<file path="src/rtl/alu_pkg.sv">
// Shared definitions for the datapath ALU adder/subtractor: opcode encodings and
// default geometry of the pipelined lookahead adder.
package alu_pkg;

    typedef enum logic [1:0] {
        OP_ADD  = 2'b00,
        OP_SUB  = 2'b01,
        OP_ADDC = 2'b10,
        OP_SUBB = 2'b11
    } alu_op_e;

    localparam int DEF_WIDTH = 32;
    localparam int DEF_GROUP = 4;
    localparam int DEF_GPS   = 2;

endpackage

</file>
<file path="src/rtl/cla_group.sv">
// GROUP-bit carry-lookahead block: sum bits, carry out, and group propagate/generate
// so that neighbouring groups can be chained one level up.
module cla_group #(
    parameter int GROUP = 4
) (
    input  logic [GROUP-1:0] a,
    input  logic [GROUP-1:0] b,
    input  logic             ci,
    output logic [GROUP-1:0] s,
    output logic             co,
    output logic             p,
    output logic             g
);

    logic [GROUP-1:0] w_p;
    logic [GROUP-1:0] w_g;
    logic [GROUP:0]   w_c;
    logic             w_grp_g;

    assign w_p = a ^ b;
    assign w_g = a & b;

    // Each carry is a flat sum of products over bit P/G, so no bit waits on its neighbour.
    always_comb begin
        logic [GROUP:0] v_c;
        logic           v_t;
        v_c = '0;
        v_t = 1'b0;
        for (int i = 0; i <= GROUP; i++) begin
            v_t = ci;
            for (int j = 0; j < i; j++) v_t = v_t & w_p[j];
            v_c[i] = v_t;
            for (int j = 0; j < i; j++) begin
                v_t = w_g[j];
                for (int k = j + 1; k < i; k++) v_t = v_t & w_p[k];
                v_c[i] = v_c[i] | v_t;
            end
        end
        w_c = v_c;
    end

    always_comb begin
        logic v_t;
        v_t     = 1'b0;
        w_grp_g = 1'b0;
        for (int j = 0; j < GROUP; j++) begin
            v_t = w_g[j];
            for (int k = j + 1; k < GROUP; k++) v_t = v_t & w_p[k];
            w_grp_g = w_grp_g | v_t;
        end
    end

    assign s  = w_p ^ w_c[GROUP-1:0];
    assign co = w_c[GROUP];
    assign p  = &w_p;
    assign g  = w_grp_g;

endmodule

</file>
<file path="src/rtl/pipelined_cla_addsub.sv">
// Pipelined lookahead adder/subtractor with ALU flags; each stage resolves GPS groups
// and the whole pipe advances or stalls together under a single valid/ready handshake.
module pipelined_cla_addsub
    import alu_pkg::*;
#(
    parameter int WIDTH = DEF_WIDTH,
    parameter int GROUP = DEF_GROUP,
    parameter int GPS   = DEF_GPS
) (
    input  logic             clk,
    input  logic             rst_n,
    input  logic             in_valid,
    output logic             in_ready,
    input  logic [WIDTH-1:0] a,
    input  logic [WIDTH-1:0] b,
    input  logic [1:0]       op,
    input  logic             cin,
    output logic             out_valid,
    input  logic             out_ready,
    output logic [WIDTH-1:0] sum,
    output logic             cout,
    output logic             ovf,
    output logic             zero,
    output logic             neg
);

    localparam int SW     = GROUP * GPS;
    localparam int STAGES = WIDTH / SW;

    if (WIDTH % SW != 0) begin : g_bad_geometry
        $error("pipelined_cla_addsub: WIDTH must be a multiple of GROUP*GPS");
    end

    logic [WIDTH-1:0] w_b_eff;
    logic             w_c0;
    logic             w_advance;
    logic             r_ovf;
    logic             r_zero;
    logic             r_neg;

    always_comb begin
        w_b_eff = b;
        w_c0    = 1'b0;
        case (alu_op_e'(op))
            OP_ADD:  begin w_b_eff = b;  w_c0 = 1'b0; end
            OP_SUB:  begin w_b_eff = ~b; w_c0 = 1'b1; end
            OP_ADDC: begin w_b_eff = b;  w_c0 = cin;  end
            OP_SUBB: begin w_b_eff = ~b; w_c0 = cin;  end
            default: ;
        endcase
    end

    assign w_advance = ~out_valid | out_ready;
    assign in_ready  = w_advance;

    genvar gi, gj;
    generate
        for (gi = 0; gi < STAGES; gi++) begin : g_stage
            // Operand slices still to be added: this stage's slice plus everything above it.
            localparam int UW = WIDTH - gi * SW;

            logic [UW-1:0]        w_a_in;
            logic [UW-1:0]        w_b_in;
            logic                 w_v_in;
            logic                 w_c_in;
            logic [SW-1:0]        w_slice;
            logic [(gi+1)*SW-1:0] w_s_out;
            logic [GPS:0]         w_gc;
            logic [GPS-1:0]       w_gp;
            logic [GPS-1:0]       w_gg;
            logic [GPS-1:0]       w_co_unused;
            logic                 r_valid;
            logic                 r_c;
            logic [(gi+1)*SW-1:0] r_s;

            if (gi == 0) begin : g_first
                assign w_a_in  = a;
                assign w_b_in  = w_b_eff;
                assign w_v_in  = in_valid;
                assign w_c_in  = w_c0;
                assign w_s_out = w_slice;
            end else begin : g_next
                assign w_a_in  = g_stage[gi-1].g_fwd.r_a;
                assign w_b_in  = g_stage[gi-1].g_fwd.r_b;
                assign w_v_in  = g_stage[gi-1].r_valid;
                assign w_c_in  = g_stage[gi-1].r_c;
                assign w_s_out = {w_slice, g_stage[gi-1].r_s};
            end

            // Group carries come from the P/G chain; each group's own co is redundant here.
            assign w_gc[0] = w_c_in;
            for (gj = 0; gj < GPS; gj++) begin : g_group
                cla_group #(
                    .GROUP (GROUP)
                ) u_group (
                    .a  (w_a_in[gj*GROUP +: GROUP]),
                    .b  (w_b_in[gj*GROUP +: GROUP]),
                    .ci (w_gc[gj]),
                    .s  (w_slice[gj*GROUP +: GROUP]),
                    .co (w_co_unused[gj]),
                    .p  (w_gp[gj]),
                    .g  (w_gg[gj])
                );
                assign w_gc[gj+1] = w_gg[gj] | (w_gp[gj] & w_gc[gj]);
            end

            always_ff @(posedge clk or negedge rst_n) begin
                if (!rst_n) begin
                    r_valid <= 1'b0;
                    r_c     <= 1'b0;
                    r_s     <= '0;
                end else if (w_advance) begin
                    r_valid <= w_v_in;
                    r_c     <= w_gc[GPS];
                    r_s     <= w_s_out;
                end
            end

            if (gi < STAGES - 1) begin : g_fwd
                logic [UW-SW-1:0] r_a;
                logic [UW-SW-1:0] r_b;

                always_ff @(posedge clk or negedge rst_n) begin
                    if (!rst_n) begin
                        r_a <= '0;
                        r_b <= '0;
                    end else if (w_advance) begin
                        r_a <= w_a_in[UW-1:SW];
                        r_b <= w_b_in[UW-1:SW];
                    end
                end
            end
        end
    endgenerate

    logic [WIDTH-1:0] w_last_s;
    logic             w_last_a_msb;
    logic             w_last_b_msb;

    assign w_last_s     = g_stage[STAGES-1].w_s_out;
    assign w_last_a_msb = g_stage[STAGES-1].w_a_in[SW-1];
    assign w_last_b_msb = g_stage[STAGES-1].w_b_in[SW-1];

    always_ff @(posedge clk or negedge rst_n) begin
        if (!rst_n) begin
            r_ovf  <= 1'b0;
            r_zero <= 1'b0;
            r_neg  <= 1'b0;
        end else if (w_advance) begin
            r_ovf  <= (w_last_a_msb ~^ w_last_b_msb) & (w_last_s[WIDTH-1] ^ w_last_a_msb);
            r_zero <= ~|w_last_s;
            r_neg  <= w_last_s[WIDTH-1];
        end
    end

    assign out_valid = g_stage[STAGES-1].r_valid;
    assign sum       = g_stage[STAGES-1].r_s;
    assign cout      = g_stage[STAGES-1].r_c;
    assign ovf       = r_ovf;
    assign zero      = r_zero;
    assign neg       = r_neg;

endmodule

</file>
<file path="config.mk">
export PLATFORM = asap7
export DESIGN_NAME = pipelined_cla_addsub
export DESIGN_NICKNAME = d
export VERILOG_FILES = /design/src/rtl/alu_pkg.sv /design/src/rtl/cla_group.sv /design/src/rtl/pipelined_cla_addsub.sv
export SDC_FILE = /design/constraint.sdc
export NUM_CORES = 1
export LEC_CHECK = 0
export BUFFER_PORTS_ARGS = -buffer_cell BUFx2_ASAP7_75t_R
export CAP_MARGIN = 20
export CORE_ASPECT_RATIO = 1.4
export CORE_MARGIN = 1.2
export CORE_UTILIZATION = 50
export CORNER = BC
export DETAILED_ROUTE_END_ITERATION = 16
export PLACE_DENSITY_LB_ADDON = 0.08
export SLEW_MARGIN = 5
export SYNTH_ARGS = -nofsm -noshare
export SYNTH_HDL_FRONTEND = slang
export SYNTH_SLANG_ARGS = --single-unit
</file>
<file path="constraint.sdc">
# times in ps, capacitances in fF
create_clock -name clk -period 433 [get_ports clk]
set_input_delay 86.6 -clock clk [delete_from_list [all_inputs] [get_ports clk]]
set_output_delay 86.6 -clock clk [all_outputs]
set_load 0.5 [all_outputs]
</file>
Word level (Yosys, flattened, before mapping)
Index checks and enable logic that the tools add are counted.
Widths: inputs -> output; s select.
{"block": "word_totals", "elab_cells": 230, "out_inout_bits": 38, "input_bits": 71, "regBits": 187, "latch_bits": 0, "memories": 0, "rom_bits": 0, "mem_bits_rw": 0}
{"block": "classes", "multipliers": 0, "n_shift": 0, "n_addsub": 0, "mux": 2, "div": 0, "n_reduce_logical": 14, "bitwise_logic": 190, "order_cmp": 0, "eq_ne": 3}
{"operator": "$and 1x1->1", "count": 81}
{"operator": "$or 1x1->1", "count": 81}
{"operator": "$pmux 32 s2", "count": 1}
{"operator": "$xor 4x4->4", "count": 16}
{"operator": "$and 4x4->4", "count": 8}
{"operator": "$not 32->32", "count": 1}
{"operator": "$reduce_and 4->1", "count": 8}
{"operator": "$reduce_or 32->1", "count": 1}
{"operator": "$reduce_or 2->1", "count": 3}
{"operator": "$eq 2x2->1 const B", "count": 2}
{"operator": "$pmux 1 s3", "count": 1}
{"operator": "$eq 2x1->1 const B", "count": 1}
{"operator": "$logic_not 2->1", "count": 1}
{"operator": "$logic_not 1->1", "count": 1}
{"operator": "$not 1->1", "count": 1}
{"operator": "$xnor 1x1->1", "count": 1}
{"operator": "$xor 1x1->1", "count": 1}

Depth between registers and ports, before layout
Gate-level depths: netlist (run 1).
{"block": "depth", "word_depth": 18, "ltp_mapped": 15, "depth_no_buf": 15}

Cells and area by module
A second synthesis (run 1) with hierarchy kept.
{"block": "unflattened", "hier_cells": 987, "area_unflattened_um2": 148.920}
{"module": "pipelined_cla_addsub", "instances": 1, "cells_per_inst": 747, "area_per_inst_um2": 120.110}
{"module": "cla_group", "instances": 8, "cells_per_inst": 30, "area_per_inst_um2": 3.601}

Worst setup path after synthesis (run 1)
No wires, ideal clock.
{"block": "synth_timing", "path_type": "register to register", "startpoint": "register g_stage[2].g_fwd.r_a[0]", "endpoint": "register r_zero (netlist: zero)", "period_less_slack_ps": 372.9, "stages_incl_launch_ff": 16, "path_buffers": 0, "arrival_time_ps": 358.0, "setup_time_ps": 14.9, "setup_slack_ps": 60.1, "cell_sequence": "DFFASRHQNx1 FAx1 INVx1 FAx1 INVx1 MAJx2 MAJx2 FAx1 INVx1 FAx1 FAx1 INVx1 FAx1 AND5x1 AND5x1 AO32x1"}
{"block": "synth_between", "elab_chain_len": 17, "word_cells_on_any_way": 33}
{"element": "start: declaration", "line": "pipelined_cla_addsub.sv:120", "text": "logic [UW-SW-1:0] r_a;"}
{"element": "start signal: assignment", "line": "pipelined_cla_addsub.sv:128", "text": "r_a <= w_a_in[UW-1:SW];"}
{"element": "$and 4x4->4", "line": "cla_group.sv:21", "text": "assign w_g = a & b;"}
{"element": "$and 1x1->1 (2 in a row)", "line": "cla_group.sv:35, cla_group.sv:48"}
{"element": "$and 1x1->1", "line": "cla_group.sv:48", "text": "for (int k = j + 1; k < GROUP; k++) v_t = v_t & w_p[k];"}
{"element": "$or 1x1->1 (3 in a row)", "line": "cla_group.sv:49", "text": "w_grp_g = w_grp_g | v_t;"}
{"element": "$or 1x1->1", "line": "pipelined_cla_addsub.sv:104", "text": "assign w_gc[gj+1] = w_gg[gj] | (w_gp[gj] & w_gc[gj]);"}
{"element": "$and 1x1->1", "line": "cla_group.sv:31", "text": "for (int j = 0; j < i; j++) v_t = v_t & w_p[j];"}
{"element": "$and 1x1->1 (2 in a row)"}
{"element": "$or 1x1->1 (3 in a row)", "line": "cla_group.sv:36", "text": "v_c[i] = v_c[i] | v_t;"}
{"element": "$xor 4x4->4", "line": "cla_group.sv:53", "text": "assign s = w_p ^ w_c[GROUP-1:0];"}
{"element": "$reduce_or 32->1 (*)", "line": "pipelined_cla_addsub.sv:151", "text": "r_zero <= ~|w_last_s;"}
{"element": "$logic_not 1->1 (*)", "line": "pipelined_cla_addsub.sv:151"}
{"element": "end signal: assignment", "line": "pipelined_cla_addsub.sv:151"}
{"element": "end: declaration", "line": "pipelined_cla_addsub.sv:38", "text": "logic r_zero;"}
Every way passes the cells marked *; elsewhere a longest branch is shown, timed or not.
A chain may end at the register's enable or synchronous reset.

Final worst setup path (run 1)
Ends and elaborated chain as after synthesis.

==> flow_metrics.tcl, run 1 <==
set metrics [dict create \
    dieHeight_um 21.8 \
    syn-cell-area_um2 134 \
    fin_crit_sh_pct 91.1 \
    yosys-top-cells-area "DFFASRHQNx1 53%, AOI21x1 6.5%, AND2x2 6.2%" \
    vias_per_cell 6.30 \
    fmaxAchievable_mhz 2540 \
    slowest_stage "DFFASRHQNx1" \
    dieArea_um2 353 \
    grt_pass1_wl_um 3830 \
    cts.root.buffer_cell "BUFx4" \
    regArea_um2 70.5 \
    dpl-instance-area_um2 152 \
    synthArstFlopShare_pct 100 \
    cts_buffers 17 \
    synth_top_area_share_pct 52.6 \
    required_ps 481 \
    ys_ff_latch 186 \
    htreeDepth 4 \
    clock_latency_ps 64 \
    critPathMaxStageDelay_ps 49 \
    r2r_start "g_stage[2].g_fwd.r_a[0]" \
    path_cells "FAx1 > INVx1 > FAx1 > INVx1 > MAJx2 > MAJx2 > FAx1 > INVx1 > FAx1 > FAx1 > INVx1 > FAx1 > AND5x1 > AND5x1 > AO32x1" \
    ant_nets 0 \
    route.m4.wl_um 169 \
    drc 0 \
    fin_util_pct 59.7 \
    die_w_um 16.2 \
    r2r_end "zero" \
    cp_common_cell "FAx1" \
    synthTopCellsByCount "186 x DFFASRHQNx1, 95 x AND2x2, 79 x INVx1, 75 x AOI21x1, 73 x AO21x1" \
    cts.hold.buffers_added 0 \
    hpwlAfterDp_um 1660 \
    n_fill_cell 1454 \
    critPathCaptureType "flop" \
    syn_to_final_growth_pct 17.5 \
    cp_max_fo 2 \
    fp-row-count 71 \
    path_clk_slew_ps 16 \
    pwr_density_cell_nw_per_um2 19600 \
    cts_tree "built" \
    grt_pass1_vias 7565 \
    drv_slew 0 \
    core_area_um2 264 \
    firstDrtPassIters 3 \
    multi_input_area_um2 56.6 \
    ys.flop_type "DFFASRHQNx1" \
    worst-slew-pin-transition_ps 251 \
    yosys_warnings 1 \
    synth.avg_cell_area_um2 0.162 \
    clockBufferDepth 2 \
    grt_use_total_pct 8.30 \
    yosysSeqAreaShare_pct 52.6 \
    fin_skew_ps 4.83 \
    slew_headroom_pct 21.6 \
    grt_max_degree 99 \
    dr_wl_m3_um 1190 \
    yosysTopAreaCell "DFFASRHQNx1" \
    via_count 7928 \
    drive_above_1_share_pct 32.6 \
    finalHoldViolCount 0 \
    wirelength_m2_um 891 \
    hp-class "in2async" \
    port_buffers 108 \
    n_antenna_cell 0 \
    rsz0062_at_grt "no" \
    wl_per_cell_um 1.85 \
    ios 109 \
    cts_sinks 186 \
    cap_violations 0 \
    cp.arrival_ps 442 \
    leakage_nw 74.8 \
    syn-instance-count 828 \
    start_util_pct 50.8 \
    r2r_setup_slack_ps 39 \
    yosysUniqueCellTypes 35 \
    gp_congestion 0.550 \
    vdd_drop_max_mv 5.58 \
    final_area_um2 157 \
    critPathKind "reg2reg" \
    postCtsSetupBuffers 0 \
    ctsResizeCount 0 \
    routed_wl_um 2330 \
    grt-ovfl-total 0 \
    drt_iter0_drc 191 \
    final.setup.tns_ps 0 \
    fin_nets 1199 \
    total_power_mw 3.09 \
    reg2reg_depth 15 \
    period_needed_ps 394 \
    cp-start-kind "flop" \
    status "finished clean" \
    yosysMostFrequentCell "DFFASRHQNx1" \
    setup_viol 0 \
]
==> report_power, final <==
part | leakage (nW) | switching [mW] | internal, mW
Sequential | 22.2 | 0.240 | 1.06
Clock | 4.84 | 0.252 | 0.294
Combinational | 47.8 | 0.589 | 0.650
Total | 74.8 | 1.08 | 2.01
==> cell usage in the layout (no fill, tap or decap), types with 43 or more instances in the layout <==
cell,netlist,layout
DFFASRHQNx1,186,186
TIEHIx1,1,186
BUFx2,43,108
AND2x2,95,95
INVx1,79,79
AOI21x1,75,75
AO21x1,73,73
NOR2x1,52,52
OA21x2,45,45
NAND2x1,43,43
==> flip-flops by register name, summed over array words and instances (netlist names) <==
register,cells
g_stage.g_fwd.r_b,48
out_valid,1
g_stage.r_valid,3
g_stage.r_c,3
cout,1
ovf,1
zero,1
g_stage.r_s,48
g_stage.g_fwd.r_a,48
sum,32
==> how the worst max path moves through the flow <==
stage / from / end / slack, ps / cells past startpoint
after CTS: g_stage[2].g_fwd.r_a[0] / zero / 37 / 15
final: g_stage[2].g_fwd.r_a[0] / zero / 39 / 15
after detailed placement: g_stage[2].g_fwd.r_a[0] / zero / 42 / 15
after floorplan: g_stage[2].g_fwd.r_a[0] / zero / 60 / 15
after global placement: g_stage[2].g_fwd.r_a[0] / zero / 49 / 15
after global routing: g_stage[2].g_fwd.r_a[0] / zero / 25 / 15
==> final cells by class <==
class | instances | share of cell area (%)
Timing Repair Buffer | 117 | 5.70
Sequential cell | 186 | 44.8
Inverter | 80 | 2.27
Tie cell | 186 | 5.17
Clock inverter | 9 | 0.731
Multi-Input combinational cell | 516 | 36.0
Tap cell | 142 | 2.63
Clock buffer | 23 | 2.78
==> through the flow <==
step	setup slack [ps]	hold WS [ps]	std cells
after floorplan	60.1	35.6	1013
after global placement	49.4	36.6	1227
after detailed placement	41.7	37.0	1227
after CTS	37.2	31.6	1259
after global routing	24.6	30.1	1259
final	38.7	26.5	1259
==> routing by layer <==
layer	up-vias	share of wire (%)	GRT usage, %
M7	-	0	0
M6	0	0	0
M5	0	3.4	2.52
M4	66	7.3	2.58
M3	303	51	16.7
M2	4574	38	19.0
M1	2985	-	-
==> critical path: cells and delay by family, from the launching register on <==
kind / cells / cell delay (ps)
buf+inv: 4 / 57
simple gates: 2 / 64
fa+ha+maj: 8 / 189
flops: 1 / 49
compound gates: 1 / 18
==> logic make-up (layout without fill, tap and decap cells) <==
kind of cell / after synthesis / after routing / synth area share (%)
AO/OA/AOI/OAI: 221 / 221 / 17.7
XOR/XNOR: 51 / 51 / 6.10
adder cells (fa/ha/maj): 30 / 30 / 4.24
buffers and inverters: 125 / 229 / 5.09
flip-flops: 186 / 186 / 52.6
other: 1 / 186 / 0.0326
AND/OR/NAND/NOR: 214 / 214 / 14.2
Power figures use the tool's default switching activity.
==> run 2: changes to the inputs <==
Settings changed: CORE_UTILIZATION 50 to 35, SLEW_MARGIN 5 to unset.
Clock period 433 ps to 415 ps, I/O delays scaled along.
==> run 2 against run 1 <==
Against the previous run:
- hold slack improved by 7.8 ps
- non-clock buffer count did not move
- via count rose by 0.71%
- sequential power rose by 5%
- global-route usage fell by 1.7 points
- critical path depth did not move
==> flow_metrics.tcl, run 2 (synthesis gave the netlist of run 1 again) <==
set metrics [dict create \
    rsz0062_at_grt "no" \
    use_m2_pct 15.7 \
    final_cells 1287 \
    fin_crit_sh_pct 95.5 \
    critPathCaptureType "flop" \
    ctsResizeCount 0 \
    clkPwrFrac_pct 21.6 \
    cts.root.buffer_cell "BUFx8" \
    pwr_density_cell_nw_per_um2 21300 \
    reg_top3 "g_stage.g_fwd.r_a x48, g_stage.g_fwd.r_b x48, g_stage.r_s x48" \
    period_needed_ps 396 \
    cts.hold.buffers_added 0 \
    layout_common_cells "186 x DFFASRHQNx1, 186 x TIEHIx1, 109 x BUFx2" \
    hpwlAfterDp_um 1770 \
    r2r_start "g_stage[2].g_fwd.r_a[0]" \
    slew_headroom_pct 37.6 \
    core_area_um2 378 \
    fmaxAchievable_mhz 2520 \
    dieArea_um2 484 \
    p_comb_share_pct 38.3 \
    dieHeight_um 25.6 \
    worst-slew-pin-transition_ps 200 \
    fin_nets 1199 \
    hold_depth 2 \
    dr_wl_m3_um 1240 \
    pwr-share-seq_pct 40.1 \
    hp-class "in2reg" \
    cts_buffers 17 \
    r2r_end "zero" \
    clock_latency_ps 61 \
    grt_max_degree 99 \
    wl_per_cell_um 1.97 \
    ant_nets 0 \
    cts_sinks 186 \
    r2r_setup_slack_ps 19 \
    cap_violations 0 \
    p_sw_mw 1.16 \
    grt_pass1_vias 7384 \
    grt_use_total_pct 6.55 \
    syn_to_final_growth_pct 19.4 \
    cts_tree "built" \
    required_ps 458 \
    route.m4.wl_um 158 \
    critPathKind "reg2reg" \
    grt-ovfl-total 0 \
    drt_iter0_drc 214 \
    fin_skew_ps 6.13 \
    fp-row-count 85 \
    drc 0 \
    wirelength_m2_um 1080 \
    status "finished clean" \
    vias_per_cell 6.20 \
    cp.arrival_ps 439 \
    die_w_um 18.9 \
    grt_pass1_wl_um 4040 \
    n_antenna_cell 0 \
    drive_above_1_share_pct 32.6 \
    n_fill_cell 1933 \
    routed_wl_um 2540 \
    firstDrtPassIters 4 \
    reg2reg_depth 15 \
    clockBufferDepth 2 \
    m4_usage_pct 2.15 \
    vdd_drop_max_mv 6.77 \
    holdWs_ps 34.3 \
    ios 109 \
    internal-power_mw 2.24 \
    dp.cells 1255 \
    htreeDepth 4 \
    leakage_nw 77.0 \
    cp-start-kind "flop" \
    start_util_pct 35.5 \
    postCtsSetupBuffers 0 \
    setup_viol 0 \
    via_count 7984 \
    min_to "g_stage[0].g_fwd.r_a[18]" \
    cp_max_fo 2 \
    p_sw_share_pct 34.1 \
    busiest_layer "M2" \
    gp_congestion 0.525 \
    port_buffers 108 \
    min-delay-start "a[26]" \
    use_m3_pct 12.7 \
    final.setup.tns_ps 0 \
    finalHoldViolCount 0 \
    path_clk_slew_ps 11 \
    drv_slew 0 \
]
[run 2: worst max path at each step]
stage | cells past startpoint | slack (ps) | end | startpoint
after CTS | 15 | 18 | zero | g_stage[2].g_fwd.r_a[0]
final | 15 | 19 | zero | g_stage[2].g_fwd.r_a[0]
after floorplan | 15 | 42 | zero | g_stage[2].g_fwd.r_a[0]
after global placement | 15 | 28 | zero | g_stage[2].g_fwd.r_a[0]
after global routing | 15 | 5 | zero | g_stage[2].g_fwd.r_a[0]
after detailed placement | 15 | 24 | zero | g_stage[2].g_fwd.r_a[0]
[run 2: critical path: stages, from the launching register on]
cell and delay, ps:
DFFASRHQNx1 49, FAx1 21, INVx1 12, FAx1 17, INVx1 16, MAJx2 23, MAJx2 21, FAx1 15
INVx1 12, FAx1 22, FAx1 24, INVx1 17, FAx1 45, AND5x1 34, AND5x1 30, AO32x1 18
[run 2: power groups by stage]
stage / Sequential [mW] / Combinational [mW] / Clock (mW)
floorplan: 1.34 / 1.11 / 0
global placement: 1.38 / 1.31 / 0
detailed placement: 1.38 / 1.31 / 0
CTS: 1.37 / 1.32 / 0.747
global route: 1.39 / 1.38 / 0.767
finish: 1.36 / 1.30 / 0.736
[run 2: per-layer routing]
metal	share of wire, %	vias up
M7	0	-
M4	6.2	60
M3	49	297
M5	2.6	0
M1	-	2985
M2	42	4642
M6	0	0
[run 2: cell type report]
type                    count  area [um2]  area share [%]
tie cells                 186        8.14            5.09
inverters                  80        3.57            2.23
well taps                 170        4.96            3.10
flip-flops and latches    186        70.5            44.1
clock inverters             8       0.700           0.437
repair buffers            117        9.04            5.65
multi-input cells         516        56.6            35.4
clock buffers              24        6.44            4.03
[run 2: stage by stage]
| stage | util (%) | instance area [um2] | total power, mW | setup WS [ps] |
|---|---|---|---|---|
| floorplan | - | 142 | 2.45 | 42.1 |
| global placement | 40.4 | 153 | 2.69 | 28.1 |
| detailed placement | 40.4 | 153 | 2.69 | 23.6 |
| CTS | 42.3 | 160 | 3.43 | 17.5 |
| global route | 42.3 | 160 | 3.53 | 4.84 |
| finish | 42.3 | 160 | 3.40 | 18.7 |
==> run 3: changes to the inputs <==
Settings changed: RECOVER_POWER set to 25.
==> run 3 against run 2 <==
Against the previous run:
- combinational power barely moved
- routed wire length unchanged
- critical path depth stayed put
- sequential power hardly changed
- critical endpoint unchanged
- sequential cell count stayed put
- total power is essentially flat
==> flow_metrics.tcl, run 3 (synthesis gave the netlist of run 1 again) <==
set metrics [dict create \
    die_w_um 18.9 \
    r2r_setup_slack_ps 19 \
    gp_congestion 0.525 \
    dieHeight_um 25.6 \
    status "finished clean" \
    ios 109 \
    slew_headroom_pct 1.54 \
    drive_above_1_share_pct 32.6 \
    grt-ovfl-total 0 \
    fmaxAchievable_mhz 2520 \
    cts.hold.buffers_added 0 \
    cp.arrival_ps 439 \
    fin_crit_sh_pct 95.5 \
    dieArea_um2 484 \
    drt_iter0_drc 214 \
    cts.root.buffer_cell "BUFx8" \
    core_area_um2 378 \
    drv_slew 0 \
    clock_latency_ps 61 \
    hp-class "in2reg" \
    r2r_end "zero" \
    dpl-instance-area_um2 153 \
    cts_sinks 186 \
    htreeDepth 4 \
    startpoint "g_stage[2].g_fwd.r_a[0]" \
    postCtsSetupBuffers 0 \
    required_ps 458 \
    n_antenna_cell 0 \
    finalHoldViolCount 0 \
    fin_nets 1199 \
    rsz0062_at_grt "no" \
    port_buffers 108 \
    r2r_start "g_stage[2].g_fwd.r_a[0]" \
    route.m4.wl_um 158 \
    reg_top3 "g_stage.g_fwd.r_a x48, g_stage.g_fwd.r_b x48, g_stage.r_s x48" \
    final.setup.tns_ps 0 \
    hpwlAfterDp_um 1770 \
    ant_nets 0 \
    fp-row-count 85 \
    final_area_um2 160 \
    worst-slew-pin-transition_ps 315 \
    dr_wl_m3_um 1240 \
    start_util_pct 35.5 \
    final_cells 1287 \
    grt_pass1_vias 7384 \
    wirelength_m2_um 1080 \
    cts_tree "built" \
    cp_max_fo 2 \
    routed_wl_um 2540 \
    vdd_drop_max_mv 6.78 \
    cap_violations 0 \
    highest_layer "M5" \
    via_count 7984 \
    grt_max_degree 99 \
    syn_to_final_growth_pct 19.3 \
    cts_buffers 17 \
    firstDrtPassIters 4 \
    grt_use_total_pct 6.55 \
    critPathCaptureType "flop" \
    cp-start-kind "flop" \
    hold_depth 2 \
    grt_pass1_wl_um 4040 \
    path_clk_slew_ps 11 \
    pwr_density_cell_nw_per_um2 21300 \
    total_power_mw 3.40 \
    vias_per_cell 6.20 \
    period_needed_ps 396 \
    dp.cells 1255 \
    leakage_nw 76.8 \
    min-delay-start "a[26]" \
    reg2reg_depth 15 \
    clockBufferDepth 2 \
    layout_common_cells "186 x DFFASRHQNx1, 186 x TIEHIx1, 111 x BUFx2" \
    setup_viol 0 \
    critPathKind "reg2reg" \
    min_to "g_stage[0].g_fwd.r_a[18]" \
    wl_per_cell_um 1.97 \
    fin_skew_ps 6.13 \
    ctsResizeCount 0 \
    drc 0 \
]
==> run 3: worst max path at each step <==
stage	end	slack [ps]	cells after the start
5_1_grt	zero	5	15
2_1_floorplan	zero	42	15
3_5_place_dp	zero	24	15
3_3_place_gp	zero	28	15
6_report	zero	19	15
4_1_cts	zero	18	15
==> run 3: critical path: stages (launching register included) <==
cell and delay (ps):
DFFASRHQNx1 49, FAx1 21, INVx1 12, FAx1 17, INVx1 16, MAJx2 23
MAJx2 21, FAx1 15, INVx1 12, FAx1 22, FAx1 24, INVx1 17
FAx1 45, AND5x1 34, AND5x1 30, AO32x1 18
==> run 3: cell type report <==
type / instances / area [um2]
Fill cell: 1936 / 218
Sequential cell: 186 / 70.5
Multi-Input combinational cell: 516 / 56.6
Timing Repair Buffer: 117 / 8.94
Tie cell: 186 / 8.14
Clock buffer: 24 / 6.44
Tap cell: 170 / 4.96
Inverter: 80 / 3.57
Clock inverter: 8 / 0.700
==> run 3: routing by layer <==
layer  track usage [%]  vias up
M4                2.15       60
M2                15.7     4642
M6                   0        0
M3                12.7      297
M5                1.70        0
M7                   0        -
M1                   -     2985
==> run 3: power breakdown <==
part,switching [mW],total [mW],internal (mW)
registers,0.251,1.36,1.11
clock network,0.286,0.736,0.449
logic,0.622,1.30,0.682
total,1.16,3.40,2.24
==> run 3: metrics by stage <==
step	util, %	hold slack [ps]	setup WS (ps)
global route	42.3	31.3	4.84
floorplan	-	35.6	42.1
CTS	42.3	31.3	17.5
finish	42.3	34.3	18.7
global placement	40.4	38.2	28.1
detailed placement	40.4	38.4	23.6
